The PDK used here is ASAP7 with modified .lib files: the timing, capacitance and power values were changed, while the .lef, .gds and wire RC files are unchanged. All results below are for the modified .lib, and differ from what the original PDK gives.

--- src/rtl/froc_bus_monitor.sv ---
// FRoC bus capture/check block: registers the signal bus, logs mismatching sink cycles into a FIFO,
// keeps saturating per-sink error counters. Define FROC_MON_INTERMEDIATE_CAPTURE_EN to log intermediates.
module froc_bus_monitor #(
  parameter int STATE_LENGTH      = 8,
  parameter int NUM_INTERMEDIATES = 16,
  parameter int NUM_SINKS         = 8,
  parameter int DEPTH             = 16,
  parameter int CNT_W             = 16
) (
  input  logic                          clk,
  input  logic                          rst_n,
  input  logic                          arm,
  input  logic                          stop,
  input  logic [STATE_LENGTH-1:0]       bus_state,
  input  logic [NUM_INTERMEDIATES-1:0]  bus_intermediates,
  input  logic [NUM_SINKS-1:0]          bus_sinks,
  input  logic [NUM_SINKS-1:0]          exp_sinks,
  input  logic                          cmp_en,
  output logic                          rd_valid,
  input  logic                          rd_ready,
  output logic [STATE_LENGTH-1:0]       rd_state,
  output logic [NUM_SINKS-1:0]          rd_mask,
`ifdef FROC_MON_INTERMEDIATE_CAPTURE_EN
  output logic [NUM_INTERMEDIATES-1:0]  rd_intermediates,
`endif
  input  logic [$clog2(NUM_SINKS)-1:0]  cnt_sel,
  output logic [CNT_W-1:0]              err_cnt,
  output logic [CNT_W-1:0]              drop_cnt,
  output logic                          overflow,
  output logic                          busy,
  output logic [1:0]                    fsm_state
);

  localparam int AW = $clog2(DEPTH);
  localparam int PW = AW + 1;
`ifdef FROC_MON_INTERMEDIATE_CAPTURE_EN
  localparam int EW = NUM_INTERMEDIATES + STATE_LENGTH + NUM_SINKS;
`else
  localparam int EW = STATE_LENGTH + NUM_SINKS;
`endif

  typedef enum logic [1:0] {
    IDLE    = 2'd0,
    ARMED   = 2'd1,
    CAPTURE = 2'd2,
    DONE    = 2'd3
  } state_t;

  function automatic logic [CNT_W-1:0] sat_inc(input logic [CNT_W-1:0] v);
    return (&v) ? v : v + 1'b1;
  endfunction

  state_t                  st_q, st_d;
  logic [STATE_LENGTH-1:0] state_p1, prev_state_p1;
  logic [NUM_SINKS-1:0]    sinks_p1, exp_p1, mask_p1;
  logic                    vld_p1;
  logic                    trans_p1, mism_p1, cap_act, log_p1;
  logic                    push, pop, full, empty;
  logic [PW-1:0]           wr_ptr, rd_ptr;
  logic [EW-1:0]           mem [DEPTH];
  logic [EW-1:0]           entry_p1, head;
  logic [CNT_W-1:0]        cnt_q [NUM_SINKS];

  // Stage p1: bus sampled every cycle regardless of FSM state
  always_ff @(posedge clk or negedge rst_n) begin
    if (!rst_n) begin
      state_p1      <= '0;
      prev_state_p1 <= '0;
      sinks_p1      <= '0;
      exp_p1        <= '0;
      vld_p1        <= 1'b0;
    end else begin
      state_p1      <= bus_state;
      prev_state_p1 <= state_p1;
      sinks_p1      <= bus_sinks;
      exp_p1        <= exp_sinks;
      vld_p1        <= cmp_en;
    end
  end

`ifdef FROC_MON_INTERMEDIATE_CAPTURE_EN
  logic [NUM_INTERMEDIATES-1:0] inter_p1;

  always_ff @(posedge clk or negedge rst_n) begin
    if (!rst_n) inter_p1 <= '0;
    else        inter_p1 <= bus_intermediates;
  end

  assign entry_p1 = {inter_p1, state_p1, mask_p1};
`else
  logic unused_inter;
  assign unused_inter = ^bus_intermediates;
  assign entry_p1     = {state_p1, mask_p1};
`endif

  assign mask_p1  = sinks_p1 ^ exp_p1;
  assign mism_p1  = vld_p1 && (sinks_p1 != exp_p1);
  assign trans_p1 = (state_p1 != prev_state_p1);

  always_ff @(posedge clk or negedge rst_n) begin
    if (!rst_n) st_q <= IDLE;
    else        st_q <= st_d;
  end

  // The ARMED->CAPTURE transition cycle already counts as capture; arm suppresses logging.
  always_comb begin
    st_d    = st_q;
    cap_act = 1'b0;
    case (st_q)
      IDLE:    st_d = st_q;
      ARMED: begin
        if (trans_p1) begin
          st_d    = CAPTURE;
          cap_act = 1'b1;
        end
      end
      CAPTURE: begin
        cap_act = 1'b1;
        if (stop) st_d = DONE;
      end
      DONE:    st_d = st_q;
      default: st_d = IDLE;
    endcase
    if (arm) begin
      st_d    = ARMED;
      cap_act = 1'b0;
    end
  end

  assign log_p1 = cap_act && mism_p1;

  assign empty = (wr_ptr == rd_ptr);
  assign full  = (wr_ptr[PW-1] != rd_ptr[PW-1]) && (wr_ptr[AW-1:0] == rd_ptr[AW-1:0]);
  assign pop   = rd_valid && rd_ready;
  assign push  = log_p1 && (!full || pop);

  // Stage p2: FIFO, counters and drop tracking
  always_ff @(posedge clk or negedge rst_n) begin
    if (!rst_n) begin
      wr_ptr <= '0;
      rd_ptr <= '0;
    end else if (arm) begin
      wr_ptr <= '0;
      rd_ptr <= '0;
    end else begin
      if (push) wr_ptr <= wr_ptr + 1'b1;
      if (pop)  rd_ptr <= rd_ptr + 1'b1;
    end
  end

  always_ff @(posedge clk) begin
    if (push) mem[wr_ptr[AW-1:0]] <= entry_p1;
  end

  always_ff @(posedge clk or negedge rst_n) begin
    if (!rst_n) begin
      drop_cnt <= '0;
      overflow <= 1'b0;
    end else if (arm) begin
      drop_cnt <= '0;
      overflow <= 1'b0;
    end else if (log_p1 && !push) begin
      drop_cnt <= sat_inc(drop_cnt);
      overflow <= 1'b1;
    end
  end

  always_ff @(posedge clk or negedge rst_n) begin
    if (!rst_n) begin
      for (int k = 0; k < NUM_SINKS; k++) cnt_q[k] <= '0;
    end else if (arm) begin
      for (int k = 0; k < NUM_SINKS; k++) cnt_q[k] <= '0;
    end else if (log_p1) begin
      for (int k = 0; k < NUM_SINKS; k++)
        if (mask_p1[k]) cnt_q[k] <= sat_inc(cnt_q[k]);
    end
  end

  // Empty FIFO reads as zero so stale memory never leaks out after reset or arm.
  assign rd_valid = !empty;
  assign head     = rd_valid ? mem[rd_ptr[AW-1:0]] : '0;
  assign rd_mask  = head[NUM_SINKS-1:0];
  assign rd_state = head[NUM_SINKS +: STATE_LENGTH];
`ifdef FROC_MON_INTERMEDIATE_CAPTURE_EN
  assign rd_intermediates = head[NUM_SINKS+STATE_LENGTH +: NUM_INTERMEDIATES];
`endif

  always_comb begin
    err_cnt = '0;
    if (int'(cnt_sel) < NUM_SINKS) err_cnt = cnt_q[cnt_sel];
  end

  assign busy      = (st_q == ARMED) || (st_q == CAPTURE);
  assign fsm_state = st_q;

endmodule
--- config.mk ---
export PLATFORM = asap7
export DESIGN_NAME = froc_bus_monitor
export DESIGN_NICKNAME = d
export VERILOG_FILES = /design/src/rtl/froc_bus_monitor.sv
export SDC_FILE = /design/constraint.sdc
export NUM_CORES = 1
export LEC_CHECK = 0
export ABC_AREA = 1
export BUFFER_PORTS_ARGS = -buffer_cell BUFx2_ASAP7_75t_R
export CAP_MARGIN = 20
export CELL_PAD_IN_SITES_DETAIL_PLACEMENT = 1
export CELL_PAD_IN_SITES_GLOBAL_PLACEMENT = 1
export CORE_UTILIZATION = 45
export CORNER = TC
export CTS_BUF_LIST = BUFx8_ASAP7_75t_R
export CTS_CLUSTER_DIAMETER = 40
export DETAILED_ROUTE_END_ITERATION = 7
export PLACE_DENSITY_LB_ADDON = 0.05
export SLEW_MARGIN = 20
export SYNTH_ARGS = -nofsm -noshare
export SYNTH_HDL_FRONTEND = slang
export SYNTH_SLANG_ARGS = --single-unit
export TC_NLDM_LIB_FILES = /design/modified/asap7sc7p5t_AO_RVT_TT_nldm_211120.lib /design/modified/asap7sc7p5t_INVBUF_RVT_TT_nldm_220122.lib /design/modified/asap7sc7p5t_OA_RVT_TT_nldm_211120.lib /design/modified/asap7sc7p5t_SIMPLE_RVT_TT_nldm_211120.lib /design/modified/asap7sc7p5t_SEQ_RVT_TT_nldm_220123.lib
--- constraint.sdc ---
# times in ps, capacitances in fF
create_clock -name clk -period 430 [get_ports clk]
set_input_delay 86 -clock clk [delete_from_list [all_inputs] [get_ports clk]]
set_output_delay 86 -clock clk [all_outputs]
set_load 10 [all_outputs]
--- asap7_excerpts/config.mk ---
# Excerpt of asap7/config.mk
# A value set with ?= is a default, which the design's own settings replace.
export DONT_USE_CELLS          = *x1p*_ASAP7* *xp*_ASAP7*
export DONT_USE_CELLS          += SDF* ICG*
export IO_PLACER_H             ?= M4
export IO_PLACER_V             ?= M5
export PLACE_DENSITY ?= 0.60
export MIN_ROUTING_LAYER       ?= M2
export MIN_CLK_ROUTING_LAYER   ?= M4
export MAX_ROUTING_LAYER       ?= M7
--- asap7_excerpts/tech.lef ---
# Excerpt of asap7/lef/asap7_tech_1x_201209.lef
LAYER M2
  TYPE ROUTING ;
  DIRECTION HORIZONTAL ;
  WIDTH 0.018 ;
  PITCH 0.045 0.036 ;
END M2
LAYER M3
  TYPE ROUTING ;
  DIRECTION VERTICAL ;
  PITCH 0.036 ;
  WIDTH 0.018 ;
END M3
LAYER M4
  TYPE ROUTING ;
  DIRECTION HORIZONTAL ;
  PITCH 0.048 ;
  WIDTH 0.024 ;
END M4
LAYER M5
  TYPE ROUTING ;
  DIRECTION VERTICAL ;
  PITCH 0.048 ;
  WIDTH 0.024 ;
END M5
LAYER M6
  TYPE ROUTING ;
  DIRECTION HORIZONTAL ;
  PITCH 0.064 ;
  WIDTH 0.032 ;
END M6
LAYER M7
  TYPE ROUTING ;
  DIRECTION VERTICAL ;
  PITCH 0.064 ;
  WIDTH 0.032 ;
  TYPE ROUTING ;
  DIRECTION VERTICAL ;
END M7
# Excerpt of asap7/lef/asap7sc7p5t_28_R_1x_220121a.lef
SITE asap7sc7p5t
  CLASS CORE ;
  SIZE 0.054 BY 0.270 ;
END asap7sc7p5t
--- asap7_excerpts/setRC.tcl ---
# Excerpt of asap7/setRC.tcl
# Resistance in kohm and capacitance in fF, per um of wire. Final timing uses extracted values instead.
set_layer_rc -layer M2 -resistance 4.62311E-02 -capacitance 1.84542E-01
set_layer_rc -layer M3 -resistance 3.63251E-02 -capacitance 1.53955E-01
set_layer_rc -layer M4 -resistance 2.03083E-02 -capacitance 1.89434E-01
set_layer_rc -layer M5 -resistance 1.93005E-02 -capacitance 1.71593E-01
set_layer_rc -layer M6 -resistance 1.18619E-02 -capacitance 1.76146E-01
set_layer_rc -layer M7 -resistance 1.25311E-02 -capacitance 1.47030E-01
set_wire_rc -signal -resistance 3.23151E-02 -capacitance 1.73323E-01
set_wire_rc -clock -resistance 5.13971E-02 -capacitance 1.44549E-01
--- asap7_excerpts/modified/cells.lib ---
/* modified .lib (not the original values) */
/* Excerpt of the modified library that the flow read. Cells: for some kinds of gate, the type with
   the most total area after synthesis (run 1). Some cells of the worst setup path after synthesis
   (run 1) are included. Delay tables are given for some arcs of that path, cut to the rows and
   columns near its slews and loads. Of an arc's conditions, only those that set its delay on the
   path are kept. The other tables are samples, cut to their first index points. Units and nominal
   conditions, the same in each file, are given once. Other cells, attributes and tables are
   omitted. */
/* /design/modified/asap7sc7p5t_AO_RVT_TT_nldm_211120.lib (modified) */
library (asap7sc7p5t_AO_RVT_TT_nldm_211120) {
  delay_model : table_lookup;
  capacitive_load_unit (1,ff);
  leakage_power_unit : "1pW";
  time_unit : "1ps";
  voltage_unit : "1V";
  nom_voltage : 0.7;
  lu_table_template (delay_template_7x7_x1) {
    variable_1 : input_net_transition;
    variable_2 : total_output_net_capacitance;
  }
  power_lut_template (power_template_7x7_x1) {
    variable_1 : input_transition_time;
    variable_2 : total_output_net_capacitance;
  }
  cell (AO21x1_ASAP7_75t_R) {
    area : 0.08748;
    leakage_power () {
      value : 121.333;
    }
    pin (Y) {
      direction : output;
      function : "(A1 * A2) + (B)";
      internal_power () {
        related_pin : "B";
        when : "(!A1 * !A2)";
        rise_power (power_template_7x7_x1) {
          index_1 ("5, 10, 20");
          index_2 ("0.72, 1.44, 2.88");
          values ( \
            "0.0596325, 0.0620243, 0.0639825", \
            "0.0571781, 0.0594348, 0.061465", \
            "0.0547732, 0.0566752, 0.0592372" \
          );
        }
      }
    }
    pin (A1) {
      direction : input;
      capacitance : 0.644989;
      rise_capacitance : 0.644989;
      fall_capacitance : 0.635076;
    }
    pin (A2) {
      direction : input;
      capacitance : 0.661223;
      rise_capacitance : 0.661223;
      fall_capacitance : 0.660748;
    }
    pin (B) {
      direction : input;
      capacitance : 0.662055;
      rise_capacitance : 0.654832;
      fall_capacitance : 0.662055;
    }
  }
  cell (AOI21x1_ASAP7_75t_R) {
    area : 0.11664;
    pin (Y) {
      direction : output;
      function : "(!A1 * !B) + (!A2 * !B)";
      timing () {
        related_pin : "B";
        timing_sense : negative_unate;
        timing_type : combinational;
        when : "(A1 * !A2)";
        cell_rise (delay_template_7x7_x1) {
          index_1 ("20, 40");
          index_2 ("5.76, 11.52, 23.04");
          values ( \
            "27.5084, 45.1976, 80.2964", \
            "32.7893, 50.3612, 85.4867" \
          );
        }
      }
    }
    pin (A1) {
      direction : input;
      capacitance : 1.29052;
      rise_capacitance : 1.27464;
      fall_capacitance : 1.29052;
    }
    pin (A2) {
      direction : input;
      capacitance : 1.11742;
      rise_capacitance : 1.11742;
      fall_capacitance : 1.11646;
    }
    pin (B) {
      direction : input;
      capacitance : 1.31587;
      rise_capacitance : 1.31587;
      fall_capacitance : 1.31358;
    }
  }
}
/* /design/modified/asap7sc7p5t_INVBUF_RVT_TT_nldm_220122.lib (modified) */
library (asap7sc7p5t_INVBUF_RVT_TT_nldm_211120) {
  lu_table_template (delay_template_7x7_x1) {
    variable_1 : input_net_transition;
    variable_2 : total_output_net_capacitance;
  }
  cell (BUFx2_ASAP7_75t_R) {
    area : 0.0729;
    leakage_power () {
      value : 102.319;
    }
    pin (Y) {
      direction : output;
      function : "A";
      timing () {
        related_pin : "A";
        timing_sense : positive_unate;
        timing_type : combinational;
        cell_rise (delay_template_7x7_x1) {
          index_1 ("5, 10, 20");
          index_2 ("2.88, 5.76, 11.52, 23.04");
          values ( \
            "15.9859, 20.7024, 29.732, 47.5589", \
            "17.3342, 22.1371, 31.113, 48.9202", \
            "19.9017, 24.5974, 33.5711, 51.4152" \
          );
        }
      }
    }
    pin (A) {
      direction : input;
      capacitance : 0.400709;
      rise_capacitance : 0.400709;
      fall_capacitance : 0.400672;
    }
  }
  cell (INVx1_ASAP7_75t_R) {
    area : 0.04374;
    leakage_power () {
      value : 36.8343;
    }
    pin (Y) {
      direction : output;
      function : "!A";
      timing () {
        related_pin : "A";
        timing_sense : negative_unate;
        timing_type : combinational;
        cell_fall (delay_template_7x7_x1) {
          index_1 ("40, 80");
          index_2 ("5.76, 11.52");
          values ( \
            "20.6789, 31.6564", \
            "27.8141, 40.1414" \
          );
        }
      }
    }
    pin (A) {
      direction : input;
      capacitance : 0.545537;
      rise_capacitance : 0.545537;
      fall_capacitance : 0.545289;
    }
  }
}
/* /design/modified/asap7sc7p5t_OA_RVT_TT_nldm_211120.lib (modified) */
library (asap7sc7p5t_OA_RVT_TT_nldm_211120) {
  lu_table_template (delay_template_7x7_x1) {
    variable_1 : input_net_transition;
    variable_2 : total_output_net_capacitance;
  }
  power_lut_template (power_template_7x7_x1) {
    variable_1 : input_transition_time;
    variable_2 : total_output_net_capacitance;
  }
  cell (OAI21x1_ASAP7_75t_R) {
    area : 0.11664;
    leakage_power () {
      value : 85.4519;
    }
    pin (Y) {
      direction : output;
      function : "(!A1 * !A2) + (!B)";
      timing () {
        related_pin : "A1";
        timing_sense : negative_unate;
        timing_type : combinational;
        cell_rise (delay_template_7x7_x1) {
          index_1 ("5, 10, 20");
          index_2 ("0.72, 1.44");
          values ( \
            "6.81886, 8.69972", \
            "7.82008, 9.71982", \
            "9.89683, 11.8952" \
          );
        }
      }
      internal_power () {
        related_pin : "B";
        when : "(!A1 * A2)";
        rise_power (power_template_7x7_x1) {
          index_1 ("5, 10");
          index_2 ("0.72, 1.44");
          values ( \
            "0.187009, 0.189017", \
            "0.181562, 0.185199" \
          );
        }
      }
    }
    pin (A1) {
      direction : input;
      capacitance : 1.22364;
      rise_capacitance : 1.22364;
      fall_capacitance : 1.20676;
    }
    pin (A2) {
      direction : input;
      capacitance : 1.04775;
      rise_capacitance : 1.04775;
      fall_capacitance : 1.04766;
    }
    pin (B) {
      direction : input;
      capacitance : 1.37576;
      rise_capacitance : 1.37341;
      fall_capacitance : 1.37576;
    }
  }
}
/* /design/modified/asap7sc7p5t_SIMPLE_RVT_TT_nldm_211120.lib (modified) */
library (asap7sc7p5t_SIMPLE_RVT_TT_nldm_211120) {
  lu_table_template (delay_template_7x7_x1) {
    variable_1 : input_net_transition;
    variable_2 : total_output_net_capacitance;
  }
  cell (AND2x2_ASAP7_75t_R) {
    area : 0.08748;
    leakage_power () {
      value : 100.357;
    }
    pin (Y) {
      direction : output;
      function : "(A * B)";
      timing () {
        related_pin : "A";
        timing_sense : positive_unate;
        timing_type : combinational;
        cell_rise (delay_template_7x7_x1) {
          index_1 ("5, 10, 20");
          index_2 ("1.44, 2.88");
          values ( \
            "18.0519, 21.3806", \
            "19.1771, 22.4958", \
            "21.3217, 24.6347" \
          );
        }
      }
    }
    pin (A) {
      direction : input;
      capacitance : 0.401161;
      rise_capacitance : 0.401161;
      fall_capacitance : 0.390185;
    }
    pin (B) {
      direction : input;
      capacitance : 0.436847;
      rise_capacitance : 0.436601;
      fall_capacitance : 0.436847;
    }
  }
  cell (NAND2x1_ASAP7_75t_R) {
    area : 0.08748;
    leakage_power () {
      value : 88.4984;
    }
    pin (Y) {
      direction : output;
      function : "(!A) + (!B)";
      timing () {
        related_pin : "B";
        timing_sense : negative_unate;
        timing_type : combinational;
        cell_rise (delay_template_7x7_x1) {
          index_1 ("5, 10");
          index_2 ("0.72, 1.44, 2.88");
          values ( \
            "8.08224, 11.0233, 16.6503", \
            "9.75552, 12.6419, 18.2806" \
          );
        }
      }
    }
    pin (A) {
      direction : input;
      capacitance : 1.01989;
      rise_capacitance : 1.01989;
      fall_capacitance : 0.98259;
    }
    pin (B) {
      direction : input;
      capacitance : 1.02004;
      rise_capacitance : 1.01851;
      fall_capacitance : 1.02004;
    }
  }
  cell (NOR2x1_ASAP7_75t_R) {
    area : 0.08748;
    leakage_power () {
      value : 57.444;
    }
    pin (Y) {
      direction : output;
      function : "(!A * !B)";
      timing () {
        related_pin : "A";
        timing_sense : negative_unate;
        timing_type : combinational;
        cell_rise (delay_template_7x7_x1) {
          index_1 ("5, 10");
          index_2 ("0.72, 1.44, 2.88");
          values ( \
            "9.30614, 12.1194, 17.6615", \
            "10.8138, 13.6492, 19.2202" \
          );
        }
      }
    }
    pin (A) {
      direction : input;
      capacitance : 1.15156;
      rise_capacitance : 1.1083;
      fall_capacitance : 1.15156;
    }
    pin (B) {
      direction : input;
      capacitance : 1.16976;
      rise_capacitance : 1.16976;
      fall_capacitance : 1.16692;
    }
  }
  cell (OR3x1_ASAP7_75t_R) {
    area : 0.08748;
    leakage_power () {
      value : 55.3204;
    }
    pin (Y) {
      direction : output;
      function : "(A) + (B) + (C)";
      timing () {
        related_pin : "B";
        timing_sense : positive_unate;
        timing_type : combinational;
        cell_rise (delay_template_7x7_x1) {
          index_1 ("10, 20, 40");
          index_2 ("0.72, 1.44");
          values ( \
            "11.9843, 14.3471", \
            "14.3192, 16.6985", \
            "17.5158, 19.9188" \
          );
        }
      }
    }
    pin (A) {
      direction : input;
      capacitance : 0.680235;
      rise_capacitance : 0.680235;
      fall_capacitance : 0.677824;
    }
    pin (B) {
      direction : input;
      capacitance : 0.636021;
      rise_capacitance : 0.623004;
      fall_capacitance : 0.636021;
    }
    pin (C) {
      direction : input;
      capacitance : 0.63635;
      rise_capacitance : 0.622119;
      fall_capacitance : 0.63635;
    }
  }
  cell (TIEHIx1_ASAP7_75t_R) {
    area : 0.04374;
    leakage_power () {
      value : 0.648856;
    }
    pin (H) {
      direction : output;
      function : "1";
    }
  }
  cell (XNOR2x2_ASAP7_75t_R) {
    area : 0.16038;
    leakage_power () {
      value : 260.191;
    }
    pin (Y) {
      direction : output;
      function : "(A * B) + (!A * !B)";
      timing () {
        related_pin : "A";
        timing_sense : negative_unate;
        timing_type : combinational;
        when : "!B";
        cell_fall (delay_template_7x7_x1) {
          index_1 ("5, 10, 20");
          index_2 ("1.44, 2.88");
          values ( \
            "25.9936, 28.7902", \
            "27.2835, 30.0794", \
            "29.6752, 32.4593" \
          );
        }
      }
    }
    pin (A) {
      direction : input;
      capacitance : 0.914296;
      rise_capacitance : 0.910289;
      fall_capacitance : 0.914296;
    }
    pin (B) {
      direction : input;
      capacitance : 0.883927;
      rise_capacitance : 0.883927;
      fall_capacitance : 0.785624;
    }
  }
}
/* /design/modified/asap7sc7p5t_SEQ_RVT_TT_nldm_220123.lib (modified) */
library (asap7sc7p5t_SEQ_RVT_TT_nldm_220123) {
  lu_table_template (delay_template_7x7) {
    variable_1 : input_net_transition;
    variable_2 : total_output_net_capacitance;
  }
  power_lut_template (passive_power_template_7x1) {
    variable_1 : input_transition_time;
  }
  cell (DFFASRHQNx1_ASAP7_75t_R) {
    area : 0.37908;
    pin (QN) {
      direction : output;
      function : "IQN";
      timing () {
        related_pin : "CLK";
        timing_sense : non_unate;
        timing_type : rising_edge;
        cell_rise (delay_template_7x7) {
          index_1 ("5, 10");
          index_2 ("0.72, 1.44");
          values ( \
            "29.233, 32.1894", \
            "30.2161, 33.1715" \
          );
        }
      }
    }
    pin (CLK) {
      direction : input;
      capacitance : 0.513818;
      rise_capacitance : 0.513818;
      fall_capacitance : 0.511817;
    }
    pin (D) {
      direction : input;
      capacitance : 0.623464;
      rise_capacitance : 0.623464;
      fall_capacitance : 0.620218;
    }
    pin (RESETN) {
      direction : input;
      capacitance : 0.821167;
      rise_capacitance : 0.821167;
      fall_capacitance : 0.81843;
    }
    pin (SETN) {
      direction : input;
      capacitance : 1.19819;
      rise_capacitance : 1.19574;
      fall_capacitance : 1.19819;
    }
    ff (IQN,IQNN) {
      clear : "!SETN";
      clocked_on : "CLK";
      next_state : "!D";
      preset : "!RESETN";
    }
  }
  cell (DFFHQNx1_ASAP7_75t_R) {
    area : 0.2916;
    leakage_power () {
      value : 211.358;
    }
    pin (QN) {
      direction : output;
      function : "IQN";
    }
    pin (CLK) {
      direction : input;
      capacitance : 0.526957;
      rise_capacitance : 0.526658;
      fall_capacitance : 0.526957;
      internal_power () {
        when : "(!D * !QN)";
        fall_power (passive_power_template_7x1) {
          index_1 ("5, 10");
          values ( \
            "0.378732, 0.376467" \
          );
        }
      }
    }
    pin (D) {
      direction : input;
      capacitance : 0.620292;
      rise_capacitance : 0.620292;
      fall_capacitance : 0.616834;
    }
    ff (IQN,IQNN) {
      clocked_on : "CLK";
      next_state : "!D";
    }
  }
}
The following results are with the modified .lib, not the original.
* Yosys cells after proc, flatten, opt, wreduce, memory -nomap -nowiden
Memories as Yosys holds them, arrays and structs flattened.
Index checks and enable logic that the tools add are counted.
** Storage, ports and cells
- Register bits :: 190
- Bits in latches :: 0
- Bits in writable memories :: 256
- ROM bits :: 0
- Word-level logic and storage cells :: 137
- Memories :: 1
** Memories
- mem :: words 16, bits a word 16, rd ports 1, clocked after Yosys merged registers in 0, write ports 1, RTL line 60 : logic [EW-1:0] mem [DEPTH];
** Operators by class
- $add $sub $neg :: 11
- Multiply operators :: 0
- Divide/modulo/power cells :: 0
- Magnitude comparators :: 1
- Equality and inequality tests :: 20
- Shift operators :: 0
- Mux-type cells :: 40
- Bitwise operators :: 2
- Reduce and logical (&&, ||, !) cells :: 44
** Operators with widths (number)
- 16-bit two-way mux :: 22
- 128-bit two-way mux :: 2
- 16-bit by 1-bit adder with 16-bit output, second input constant :: 9
- 16-bit AND reduction :: 9
- 16-bit binary-select mux with 3-bit select :: 1
- 3-bit AND reduction :: 9
- 2-bit nonzero test :: 12
- 5-bit two-way mux :: 4
- 2-bit inequality test, second input constant :: 9
- 8-bit inequality test :: 2
- 5-bit by 1-bit adder with 5-bit output, second input constant :: 2
- 8-bit XOR :: 1
- 1-bit logical AND :: 6
- 1-bit two-way mux :: 6
- 2-bit two-way mux :: 3
- 3-bit inequality test, second input constant :: 2
- 5-bit equality test :: 1
- 2-bit equality test, second input constant :: 2
- 4-bit equality test :: 1
- 4-bit greater-or-equal comparator, second input constant :: 1
- 3-bit inverter with 4-bit output :: 1
- 2-bit one-hot mux with 2 select lines :: 1
- 1-bit logical NOT :: 3
- 2-bit by 1-bit equality test with 1-bit output, second input constant :: 1
- other kinds (7) :: 8

* Longest topological paths before layout
Gate-level depths: netlist (run 1).
- Word-level depth :: 10
- Gate-level depth with buffers :: 12
- Mapped depth without buffers :: 11

* Least setup slack after synthesis (run 1)
No wires, ideal clock.
- Kind :: register to output
- Start :: register wr_ptr[0]
- End :: output rd_mask[4]
- Arrival :: 236.2 ps
- Required time :: 344.0 ps
- Slack :: 107.8 ps
- Cell stages (with the launch flop) :: 9
- Cells stage by stage :: DFFASRHQNx1 > BUFx2 > XNOR2x2 > NAND2x1 > OR3x1 > BUFx2 > INVx1 > BUFx2 > AOI21x1
** Between the ends
- Word-level cells in the longest chain between the ends :: 2
** Ends and longest elaborated chain
- from (decl) :: RTL line 59 : logic [PW-1:0] wr_ptr, rd_ptr;
- from (signal assigned) :: RTL line 146 : if (push) wr_ptr <= wr_ptr + 1'b1;
- 5-bit equality test :: RTL line 132 : assign empty = (wr_ptr == rd_ptr);
- 16-bit two-way mux :: RTL line 181 : assign head = rd_valid ? mem[rd_ptr[AW-1:0]] : '0;
- to (decl) :: RTL line 22 : output logic [NUM_SINKS-1:0] rd_mask,
No other way between the ends.

* Worst setup path after layout (run 1)
- Start :: register rd_ptr[0]
- End :: output rd_mask[4]
** Between the ends
- Word-level cells in the longest chain between the ends :: 2
** Ends and longest elaborated chain
- from (decl) :: RTL line 59
- from (signal assigned) :: RTL line 147 : if (pop) rd_ptr <= rd_ptr + 1'b1;
- memory read 16 x 16 bit / 5-bit equality test (equally long branches)
- 16-bit two-way mux * :: RTL line 181
Every way passes the cells marked *; elsewhere a longest branch is shown, timed or not.

* The excerpt's cells in the synthesized netlist (run 1)
** Cells by type
- OAI21x1 :: number 666, area 77.682 µm²
- DFFHQNx1 :: number 256, area 74.650 µm²
- DFFASRHQNx1 :: number 190, area 72.025 µm²
- AO21x1 :: number 218, area 19.071 µm²
- INVx1 :: number 411, area 17.977 µm²
- BUFx2 :: number 216, area 15.746 µm²
- XNOR2x2 :: number 72, area 11.547 µm²
- NAND2x1 :: number 112, area 9.798 µm²
- OR3x1 :: number 71, area 6.211 µm²
- NOR2x1 :: number 53, area 4.636 µm²
- AOI21x1 :: number 21, area 2.449 µm²
- AND2x2 :: number 9, area 0.787 µm²
- TIEHIx1 :: number 1, area 0.044 µm²
- other types (23) :: number 482, area 64.516 µm²
- total :: number 2778, area 377.141 µm²

* Cell delays on the worst setup path before layout (run 1)
No wires, ideal clock.
** Start of the path
- Kind :: register to output
- Launch clock arrival :: 0.0 ps
** Arc by arc
- DFFASRHQNx1 :: timing arc CLK -> QN, edge in and out rise -> rise, input slew 0.0 ps, load capacitance 0.40 fF, arc delay 26.9 ps
- BUFx2 :: timing arc A -> Y, edge in and out rise -> rise, input slew 9.1 ps, load capacitance 4.61 fF, arc delay 20.0 ps
- XNOR2x2 :: timing arc A -> Y, edge in and out rise -> fall, input slew 18.7 ps, load capacitance 1.02 fF, arc delay 28.6 ps
- NAND2x1 :: timing arc B -> Y, edge in and out fall -> rise, input slew 8.2 ps, load capacitance 1.22 fF, arc delay 11.2 ps
- OR3x1 :: timing arc B -> Y, edge in and out rise -> rise, input slew 16.9 ps, load capacitance 0.40 fF, arc delay 12.5 ps
- BUFx2 :: timing arc A -> Y, edge in and out rise -> rise, input slew 5.6 ps, load capacitance 12.07 fF, arc delay 30.7 ps
- INVx1 :: timing arc A -> Y, edge in and out rise -> fall, input slew 43.8 ps, load capacitance 6.97 fF, arc delay 23.7 ps
- BUFx2 :: timing arc A -> Y, edge in and out fall -> fall, input slew 31.3 ps, load capacitance 13.14 fF, arc delay 37.6 ps
- AOI21x1 :: timing arc B -> Y, edge in and out fall -> rise, input slew 37.4 ps, load capacitance 10.00 fF, arc delay 45.1 ps
** At the end point
- Arrival :: 236.2 ps
- Required time :: 344.0 ps
- Slack :: 107.8 ps

The following results are with the modified .lib, not the original.
==> impl_metrics.json, run 1 <==
{
  "max_slew_margin": 0.3453,
  "min_period_ps": 415.6,
  "rsz0062_at_grt": "false",
  "avgSynthCellArea_um2": 0.1358,
  "synth_commonest_cells": "666 x OAI21x1, 411 x INVx1, 256 x DFFHQNx1",
  "rows": 106,
  "slowest_stage": "DFFASRHQNx1",
  "fmax_ghz": 2.406,
  "synth_warnings": 1,
  "hold_viol_final": 0,
  "end_kind": "output pin",
  "cts_tree": "built",
  "startpoint_type": "flip-flop",
  "finalSetupViolCount": 0,
  "hp-class": "input port to flip-flop",
  "cp_top_family": "buffers and inverters",
  "area_growth_pct": 4.809,
  "ir_drop_mv": 2.223,
  "yosysTopAreaCell": "OAI21x1",
  "cts_made_buffers": 78,
  "clock-root-buffer": "BUFx8",
  "worstPathCellList": "BUFx6f > INVx2 > BUFx6f > OAI21x1 > AO21x1 > AO221x1 > AOI21x1 > BUFx2",
  "finish.utilization": 0.4781,
  "max_cap_violations": 0,
  "period_share": 0.9666,
  "num_vias": 25210,
  "drc": 0,
  "viasPerCell": 7.898,
  "cpMostUsedCell": "BUFx6f",
  "synth_seq_cells": 446,
  "slew_violations": 0,
  "crit_arrival_ps": 330,
  "ant_nets": 0,
  "hp-start": "bus_state[6]",
  "p_per_area_nw_per_um2": 6011,
  "fin_tns_setup_ps": 0,
  "synthesis.area_um2": 377.1,
  "ff2ff_path_depth": 11,
  "diodes": 0,
  "synth_ff_type": "DFFHQNx1",
  "p_leak_nw": 254.6,
  "reg2reg_slack_ps": 105,
  "grt_overflow": 0,
  "whs_path_depth": 1,
  "synthArstFlopShare": 0.4260,
  "firstDrtPassIters": 6,
  "tightest_slew_ps": 209.5,
  "pin_count": 102,
  "clock_sinks": 446,
  "outcome": "finished, final reports clean",
  "finClkSkew_ps": 5.359,
  "dp_hpwl_um": 5894,
  "whs_endpoint": "state_p1[6]$_DFF_PN0_",
  "slowest_delay_ps": 32,
  "path_max_fanout": 64,
  "gp_congestion": 0.5557,
  "cts.path.max_buffers": 3,
  "htree_levels": 3,
  "synth_top_area_share": 0.2060,
  "syn_inst": 2778,
  "drt-total-wl_um": 8917,
  "clock_latency_ps": 67,
  "core_area_um2": 826.8,
  "crit_buf_inv": 4,
  "grt_pass1_wl_um": 13510,
  "fp.dieW_um": 30.95,
  "synth.area.top_cells": "OAI21x1 21%, DFFHQNx1 20%, DFFASRHQNx1 19%",
  "crit_required_ps": 344,
  "dieArea_um2": 957.8,
  "grt_pass1_vias": 23570,
  "finalNetCount": 2928,
  "wl_per_cell_um": 2.794,
  "start_util": 0.4561,
  "r2r_end": "mem[9][2]$_DFFE_PP_",
  "path_class": "flip-flop to output pin",
  "port_buffers": 85,
  "synth_most_common_cell": "OAI21x1",
  "die_y_um": 30.95,
  "ys_types": 36,
  "layout-drive-gt1-share": 0.1500,
  "cts.clk_slew.worst_paths_ps": 11,
  "grt.total_usage": 0.1114,
  "drt_iter0_markers": 470,
  "synth.yosys.seq_area_share": 0.3889,
  "grt_start_max_net_pins": 68,
  "reg2reg_from": "rd_ptr[0]$_DFFE_PN0P_"
}
[worst max-delay path by stage]
| stage | startpoint | endpoint | slack (ps) | depth (start not counted) |
|---|---|---|---|---|
| after floorplan | wr_ptr[0]$_DFFE_PN0P_ | rd_mask[4] | 108 | 8 |
| after global placement | rd_ptr[0]$_DFFE_PN0P_ | rd_state[2] | 66 | 6 |
| after detailed placement | rd_ptr[0]$_DFFE_PN0P_ | rd_mask[3] | 65 | 6 |
| after CTS | rd_ptr[0]$_DFFE_PN0P_ | rd_mask[4] | 12 | 7 |
| after global routing | rd_ptr[2]$_DFFE_PN0P_ | rd_state[2] | 2 | 7 |
| final | rd_ptr[0]$_DFFE_PN0P_ | rd_mask[4] | 14 | 8 |
[repair_timing]
item                                    CTS  global route
hold endpoints to repair                  0             0
hold buffers                              0             0
gates resized for setup                   3             0
endpoints found under the setup margin   13             7
setup buffers                             0             7
[worst reg2reg max path: cells and delay by family, from the launching register on]
kind | cells | stage delay, ps
buffers and inverters | 4 | 97
DFF | 1 | 32
and+or+nand+nor | 4 | 129
AOI/OAI and AO/OA | 2 | 35
xor gates and xnor gates | 1 | 22
[cell type report]
class                   instances  area [µm²]
flip-flops and latches        446       146.7
inverters                     412       18.12
clock buffers                  82       14.35
repair buffers                168       14.59
tie cells                     190       8.311
fillers                      5333       431.6
clock inverters                45       2.552
multi-input cells            1583       182.9
well taps                     266       7.757
[through the flow]
| stage | power, mW | std cells | worst slack (ps) | hold slack (ps) | cell area (µm²) |
|---|---|---|---|---|---|
| after floorplan | 1.375 | 2967 | 107.8 | 31.35 | 385.4 |
| after global placement | 1.467 | 3058 | 65.76 | 32.46 | 377.6 |
| after detailed placement | 1.475 | 3058 | 65.29 | 32.45 | 377.6 |
| after CTS | 2.394 | 3185 | 12.23 | 17.51 | 394.6 |
| after global routing | 2.483 | 3192 | 2.339 | 16.97 | 395.3 |
| final | 2.376 | 3192 | 14.35 | 23.15 | 395.3 |
[cells by family after synthesis]
| family | count (synthesis) | synth area share |
|---|---|---|
| AOI/OAI and AO/OA | 1158 | 0.3648 |
| xor gates and xnor gates | 95 | 0.04040 |
| buffers and inverters | 748 | 0.1263 |
| DFF | 446 | 0.3889 |
| other | 1 | 0.0001160 |
| and+or+nand+nor | 330 | 0.07952 |
[layer usage]
metal / vias up / track usage / wire length [µm]
M2: 14790 / 0.2526 / 3494
M6: 0 / 0 / 5
M7: - / 0 / 0
M5: 3 / 0.02277 / 238
M1: 9292 / - / -
M4: 187 / 0.01858 / 482
M3: 939 / 0.2449 / 4695
[power breakdown]
| part | switching, mW | internal [mW] | leakage, nW |
|---|---|---|---|
| Combinational | 0.482 | 0.155 | 161 |
| Sequential | 0.0582 | 0.766 | 77.9 |
| Clock | 0.495 | 0.419 | 16.0 |
| Total | 1.04 | 1.34 | 255 |
[flip-flops by register name (all words and copies together), names as in the netlist]
| name | cells |
|---|---|
| fsm_state | 2 |
| sinks_p1 | 8 |
| rd_ptr | 5 |
| vld_p1 | 1 |
| cnt_q | 128 |
| overflow | 1 |
| state_p1 | 8 |
| exp_p1 | 8 |
| mem | 256 |
| prev_state_p1 | 8 |
| wr_ptr | 5 |
| drop_cnt | 16 |
[placed cells by master (no fill, tap or decap), types with 37 or more instances in the layout]
| cell | netlist | layout |
|---|---|---|
| NAND2x1 | 112 | 112 |
| AO21x1 | 218 | 218 |
| INVx1 | 411 | 437 |
| BUFx3 | 48 | 64 |
| BUFx2 | 216 | 84 |
| XNOR2x2 | 72 | 72 |
| DFFHQNx1 | 256 | 256 |
| OAI22x1 | 114 | 114 |
| OR4x1 | 37 | 37 |
| TIEHIx1 | 1 | 190 |
| OR3x1 | 71 | 71 |
| DFFASRHQNx1 | 190 | 190 |
| BUFx8 | 0 | 82 |
| NOR2x1 | 53 | 51 |
| OAI21x1 | 666 | 666 |
| AOI221x1 | 55 | 55 |
Power figures use the tool's default switching activity.
==> run 2, diff against run 1 <==
--- a/config.mk
+++ b/config.mk
@@ -5,7 +5,6 @@
 export SDC_FILE = /design/constraint.sdc
 export NUM_CORES = 1
 export LEC_CHECK = 0
-export ABC_AREA = 1
 export BUFFER_PORTS_ARGS = -buffer_cell BUFx2_ASAP7_75t_R
 export CAP_MARGIN = 20
 export CELL_PAD_IN_SITES_DETAIL_PLACEMENT = 1
@@ -16,7 +15,7 @@
 export CTS_CLUSTER_DIAMETER = 40
 export DETAILED_ROUTE_END_ITERATION = 7
 export PLACE_DENSITY_LB_ADDON = 0.05
-export SLEW_MARGIN = 20
+export SLEW_MARGIN = 25
 export SYNTH_ARGS = -nofsm -noshare
 export SYNTH_HDL_FRONTEND = slang
 export SYNTH_SLANG_ARGS = --single-unit
The following results are with the modified .lib, not the original.
==> impl_metrics.json, run 2 <==
{
  "outcome": "finished, final reports clean",
  "cts_made_buffers": 77,
  "p_per_area_nw_per_um2": 5628,
  "end_kind": "output pin",
  "whs_path_depth": 1,
  "synth_most_common_cell": "NAND2x1",
  "layout_commonest_cell": "NAND2x1",
  "synth.area.top_cells": "DFFHQNx1 21%, DFFASRHQNx1 20%, OA21x2 8.7%",
  "max_slew_margin": 0.3822,
  "firstDrtPassIters": 4,
  "p_seq_frac": 0.359,
  "hold_viol_final": 0,
  "crit_arrival_ps": 326,
  "grt_pass1_vias": 23720,
  "rsz0062_at_grt": "false",
  "num_vias": 25070,
  "syn_inst": 2730,
  "yosysTopAreaCell": "DFFHQNx1",
  "drt-total-wl_um": 8670,
  "tightest_slew_ps": 197.7,
  "startpoint_type": "flip-flop",
  "ir_drop_mv": 2.158,
  "die_y_um": 30.06,
  "p_leak_nw": 266.5,
  "clock_sinks": 446,
  "finish.utilization": 0.4881,
  "largest_reg_flops": 256,
  "synthSimpleGateAreaFrac": 0.2235,
  "grt.total_usage": 0.1143,
  "whs_endpoint": "state_p1[0]$_DFF_PN0_",
  "slew_violations": 0,
  "synth_commonest_cells": "316 x NAND2x1, 301 x OA21x2, 275 x INVx1",
  "synth_ff_type": "DFFHQNx1",
  "clock_latency_ps": 66,
  "reg2reg_from": "state_p1[2]$_DFF_PN0_",
  "synthArstFlopShare": 0.4260,
  "drt_iter0_markers": 520,
  "max_cap_violations": 0,
  "ys_types": 36,
  "ff2ff_path_depth": 6,
  "fin_tns_setup_ps": 0,
  "layout-drive-gt1-share": 0.3120,
  "synth_comb_area_leader": "compound AO/OA/AOI/OAI gates",
  "finalNetCount": 2939,
  "synth_seq_cells": 446,
  "port_buffers": 85,
  "intPower_mw": 1.268,
  "viasPerCell": 7.818,
  "pin_count": 102,
  "rows": 103,
  "path_class": "flip-flop to output pin",
  "dieArea_um2": 903.7,
  "finClkSkew_ps": 4.839,
  "area_growth_pct": 7.365,
  "cts_tree": "built",
  "synthesis.area_um2": 354.4,
  "cts.path.max_buffers": 3,
  "avgSynthCellArea_um2": 0.1298,
  "finalSetupViolCount": 0,
  "hp-start": "bus_state[0]",
  "diodes": 0,
  "htree_levels": 3,
  "hp-class": "input port to flip-flop",
  "synth_warnings": 1,
  "pwr-share-clk": 0.430,
  "synth.yosys.seq_area_share": 0.4139,
  "path_max_fanout": 28,
  "combPwrFrac": 0.210,
  "dp_hpwl_um": 5836,
  "cts.clk_slew.worst_paths_ps": 11,
  "synth_compound_area_frac": 0.2547,
  "clock-root-buffer": "BUFx8",
  "final_cell_mix": "316 x NAND2x1, 304 x INVx1, 301 x OA21x2",
  "swShare": 0.4077,
  "min_period_ps": 412.0,
  "gp_congestion": 0.5484,
  "start_util": 0.4547,
  "r2r_end": "mem[11][15]$_DFFE_PP_",
  "fmax_ghz": 2.427,
  "fp.dieW_um": 30.06,
  "core_area_um2": 779.4,
  "switching_power_uw": 873.1,
  "drc": 0,
  "grt_overflow": 0,
  "period_share": 0.9582,
  "ant_nets": 0,
  "synthAdderAreaFrac": 0,
  "grt_pass1_wl_um": 13070,
  "crit_required_ps": 344,
  "reg2reg_slack_ps": 65,
  "synth-xor-area-share": 0.01901,
  "synth_top_area_share": 0.2107,
  "grt_start_max_net_pins": 65,
  "wl_per_cell_um": 2.703
}
run 2: cell count changes after synthesis, moves of 62 or more:
cell and change:
OA21x2 +272, OAI22x1 -114, NAND2x1 +204, OAI21x1 -638
INVx1 -136, NOR2x1 +62, OA211x2 +190, AND3x1 +77
run 2: how the worst max path moves through the flow:
stage,to,cells after the start,from
after detailed placement,rd_state[1],7,rd_ptr[1]$_DFFE_PN0P_
after global placement,rd_state[1],7,rd_ptr[1]$_DFFE_PN0P_
final,rd_state[0],8,rd_ptr[0]$_DFFE_PN0P_
after floorplan,err_cnt[10],6,cnt_sel[0]
after CTS,rd_state[4],8,rd_ptr[0]$_DFFE_PN0P_
after global routing,rd_state[0],8,rd_ptr[0]$_DFFE_PN0P_
run 2: through the flow:
stage / power (mW) / cells / worst slack, ps / cell area (µm²) / hold slack [ps]
final: 2.141 / 3207 / 17.99 / 380.5 / 24.20
after global routing: 2.232 / 3207 / 9.073 / 380.5 / 18.01
after CTS: 2.158 / 3207 / 20.80 / 380.5 / 18.27
after detailed placement: 1.235 / 3068 / 65.40 / 363.4 / 31.60
after global placement: 1.229 / 3068 / 65.80 / 363.4 / 31.29
after floorplan: 1.153 / 2919 / 122.1 / 362.6 / 30.57
run 2: power groups by stage:
stage | sequential (mW) | clock [mW] | combinational, mW
after floorplan | 0.774 | 0 | 0.379
after global placement | 0.784 | 0 | 0.446
after detailed placement | 0.785 | 0 | 0.450
after CTS | 0.770 | 0.935 | 0.453
after global routing | 0.772 | 0.985 | 0.474
final | 0.770 | 0.922 | 0.450
run 2: cell families (layout without fill, tap and decap cells):
logic type             Yosys count  in the layout
other                            1            190
buffers and inverters          529            559
AO/OA/AOI/OAI                  849            849
AND/OR/NAND/NOR                863            863
flip-flops                     446            446
XOR/XNOR                        42             42
run 2: layout make-up:
cell class	instances	area, µm²
Sequential cell	446	146.7
Clock buffer	78	13.65
Tie cell	190	8.311
Fill cell	5222	398.9
Multi-Input combinational cell	1754	176.2
Clock inverter	60	3.324
Timing Repair Buffer	146	12.74
Inverter	275	12.03
Tap cell	258	7.523
run 2: repair_timing:
item	CTS	global route
setup endpoints to repair	8	0
resized for setup	1	0
setup buffers	1	0
hold buffers	0	0
run 2: worst max-delay path, cell delays in order, from the launching register on:
cell and delay (ps):
DFFASRHQNx1 51, BUFx6f 25, BUFx3 39, NOR2x1 21, AO21x1 21, AO21x1 16
OA211x2 21, OA21x2 16, BUFx2 27
run 2: routing by layer:
metal,routed length (µm),global-route usage,share of wire,up-vias
M5,165,0.02006,0.019,0
M3,4557,0.2524,0.53,940
M2,3416,0.2594,0.39,14570
M6,0,0,0,0
M7,0,0,0,-
M1,-,-,-,9386
M4,531,0.02131,0.061,174
==> run 3, diff against run 2 <==
--- a/config.mk
+++ b/config.mk
@@ -5,13 +5,14 @@
 export SDC_FILE = /design/constraint.sdc
 export NUM_CORES = 1
 export LEC_CHECK = 0
+export ABC_AREA = 1
 export BUFFER_PORTS_ARGS = -buffer_cell BUFx2_ASAP7_75t_R
 export CAP_MARGIN = 20
 export CELL_PAD_IN_SITES_DETAIL_PLACEMENT = 1
 export CELL_PAD_IN_SITES_GLOBAL_PLACEMENT = 1
 export CORE_UTILIZATION = 45
 export CORNER = TC
-export CTS_BUF_LIST = BUFx8_ASAP7_75t_R
+export CTS_BUF_LIST = BUFx16f_ASAP7_75t_R
 export CTS_CLUSTER_DIAMETER = 40
 export DETAILED_ROUTE_END_ITERATION = 7
 export PLACE_DENSITY_LB_ADDON = 0.05
The following results are with the modified .lib, not the original.
==> impl_metrics.json, run 3 (synthesis gave the netlist of run 1 again) <==
{
  "place_area_um2": 377.6,
  "drt-total-wl_um": 8815,
  "fin_tns_setup_ps": 0,
  "fp.dieW_um": 30.95,
  "finalSetupViolCount": 0,
  "wl_m2_um": 3487,
  "finalNetCount": 2885,
  "layout-drive-gt1-share": 0.1393,
  "dp_hpwl_um": 5894,
  "p_leak_nw": 254.0,
  "fin_cells": 3130,
  "cts.clk_slew.worst_paths_ps": 12,
  "cts_made_buffers": 36,
  "combPwrFrac": 0.271,
  "gp_congestion": 0.5557,
  "core_area_um2": 826.8,
  "rsz0062_at_grt": "false",
  "intPower_mw": 1.307,
  "firstDrtPassIters": 4,
  "hp-start": "bus_state[5]",
  "min_period_ps": 407.5,
  "max_cap_violations": 0,
  "max_slew_margin": 0.3081,
  "viasPerCell": 7.965,
  "grt.total_usage": 0.1096,
  "cts.path.max_buffers": 3,
  "port_buffers": 85,
  "crit_arrival_ps": 321,
  "dr_wl_m4_um": 451,
  "finish.utilization": 0.4748,
  "clock-root-buffer": "BUFx16f",
  "die_y_um": 30.95,
  "swShare": 0.4428,
  "clock_latency_ps": 58,
  "hold_ws_ps": 31.71,
  "slew_violations": 0,
  "pin_count": 102,
  "end_kind": "output pin",
  "ff2ff_path_depth": 10,
  "ant_nets": 0,
  "crit_required_ps": 344,
  "num_vias": 24930,
  "finClkSkew_ps": 8.450,
  "grt_pass1_vias": 23200,
  "whs_path_depth": 1,
  "clock_sinks": 446,
  "drc": 0,
  "cts_hold_buffers": 0,
  "hp-class": "input port to flip-flop",
  "grt_start_max_net_pins": 68,
  "fmax_ghz": 2.454,
  "startpoint": "rd_ptr[0]$_DFFE_PN0P_",
  "dieArea_um2": 957.8,
  "cts_tree": "built",
  "htree_levels": 2,
  "final_area_um2": 392.6,
  "path_class": "flip-flop to output pin",
  "grt_pass1_wl_um": 13370,
  "p_seq_frac": 0.351,
  "startpoint_type": "flip-flop",
  "final_cell_mix": "666 x OAI21x1, 413 x INVx1, 256 x DFFHQNx1",
  "reg2reg_from": "state_p1[7]$_DFF_PN0_",
  "dr_wl_m3_um": 4703,
  "p_per_area_nw_per_um2": 5975,
  "path_max_fanout": 64,
  "dp.cells": 3058,
  "period_share": 0.9477,
  "drt_iter0_markers": 464,
  "grt_overflow": 0,
  "area_growth_pct": 4.094,
  "tightest_slew_ps": 221.4,
  "rows": 106,
  "ir_drop_mv": 2.570,
  "diodes": 0,
  "wl_per_cell_um": 2.816,
  "layout_commonest_cell": "OAI21x1",
  "start_util": 0.4561,
  "outcome": "finished, final reports clean",
  "pwr-share-clk": 0.378,
  "largest_reg_flops": 256,
  "hold_viol_final": 0,
  "switching_power_mw": 1.039
}
-- run 3: cell types whose count changed in the layout (fill, tap and decap cells not counted), moves of 78 or more --
cell | before | now
OAI21x1 | 28 | 666
OA211x2 | 191 | 1
NAND2x1 | 316 | 112
BUFx8 | 78 | 0
OA21x2 | 301 | 29
OAI22x1 | 0 | 114
INVx1 | 304 | 413
-- run 3: power groups by stage --
stage	combinational, mW	sequential, mW	clock [mW]
after CTS	0.635	0.827	0.900
after global placement	0.626	0.841	0
after floorplan	0.575	0.800	0
final	0.636	0.823	0.887
after global routing	0.671	0.827	0.938
after detailed placement	0.633	0.842	0
-- run 3: per-layer routing --
metal	vias to the layer above	GRT usage	part of all wire
M6	0	0	0
M3	895	0.2454	0.53
M4	133	0.01535	0.051
M7	-	0	0
M5	0	0.01592	0.020
M2	14720	0.2520	0.40
M1	9187	-	-
-- run 3: per-stage QoR --
step | power, mW | setup slack (ps)
after CTS | 2.362 | 2.008
final | 2.346 | 22.51
after global routing | 2.437 | 14.42
after global placement | 1.467 | 65.76
after floorplan | 1.375 | 107.8
after detailed placement | 1.475 | 65.29
-- run 3: final timing paths --
check	end	slack, ps
max in group asynchronous	prev_state_p1[6]$_DFF_PN0_	277
min in group asynchronous	cnt_q[4]$_DFFE_PN0P_	46
worst min-delay path	state_p1[5]$_DFF_PN0_	32
worst max register to register	mem[9][15]$_DFFE_PP_	110
worst min register to register	overflow$_DFFE_PN0P_	32
worst max-delay path	rd_mask[4]	23
-- run 3: layout make-up --
type                            instances  area [µm²]
Fill cell                            5280       434.3
Multi-Input combinational cell       1583       182.8
Sequential cell                       446       146.7
Inverter                              412       18.11
Timing Repair Buffer                  167       14.51
Clock buffer                           37       11.87
Tie cell                              190       8.311
Tap cell                              266       7.757
Clock inverter                         29       2.552
-- run 3: worst max-delay path: stages (launching register included) --
cell,delay [ps]
DFFASRHQNx1,32
BUFx6f,17
INVx2,11
BUFx6f,23
OAI21x1,16
AO21x1,20
AO221x1,30
AOI21x1,11
BUFx2,33
-- run 3: what timing repair did --
item / CTS / global route
setup endpoints to repair: 0 / 7
setup buffers: 0 / 6
resized for setup: 0 / 0
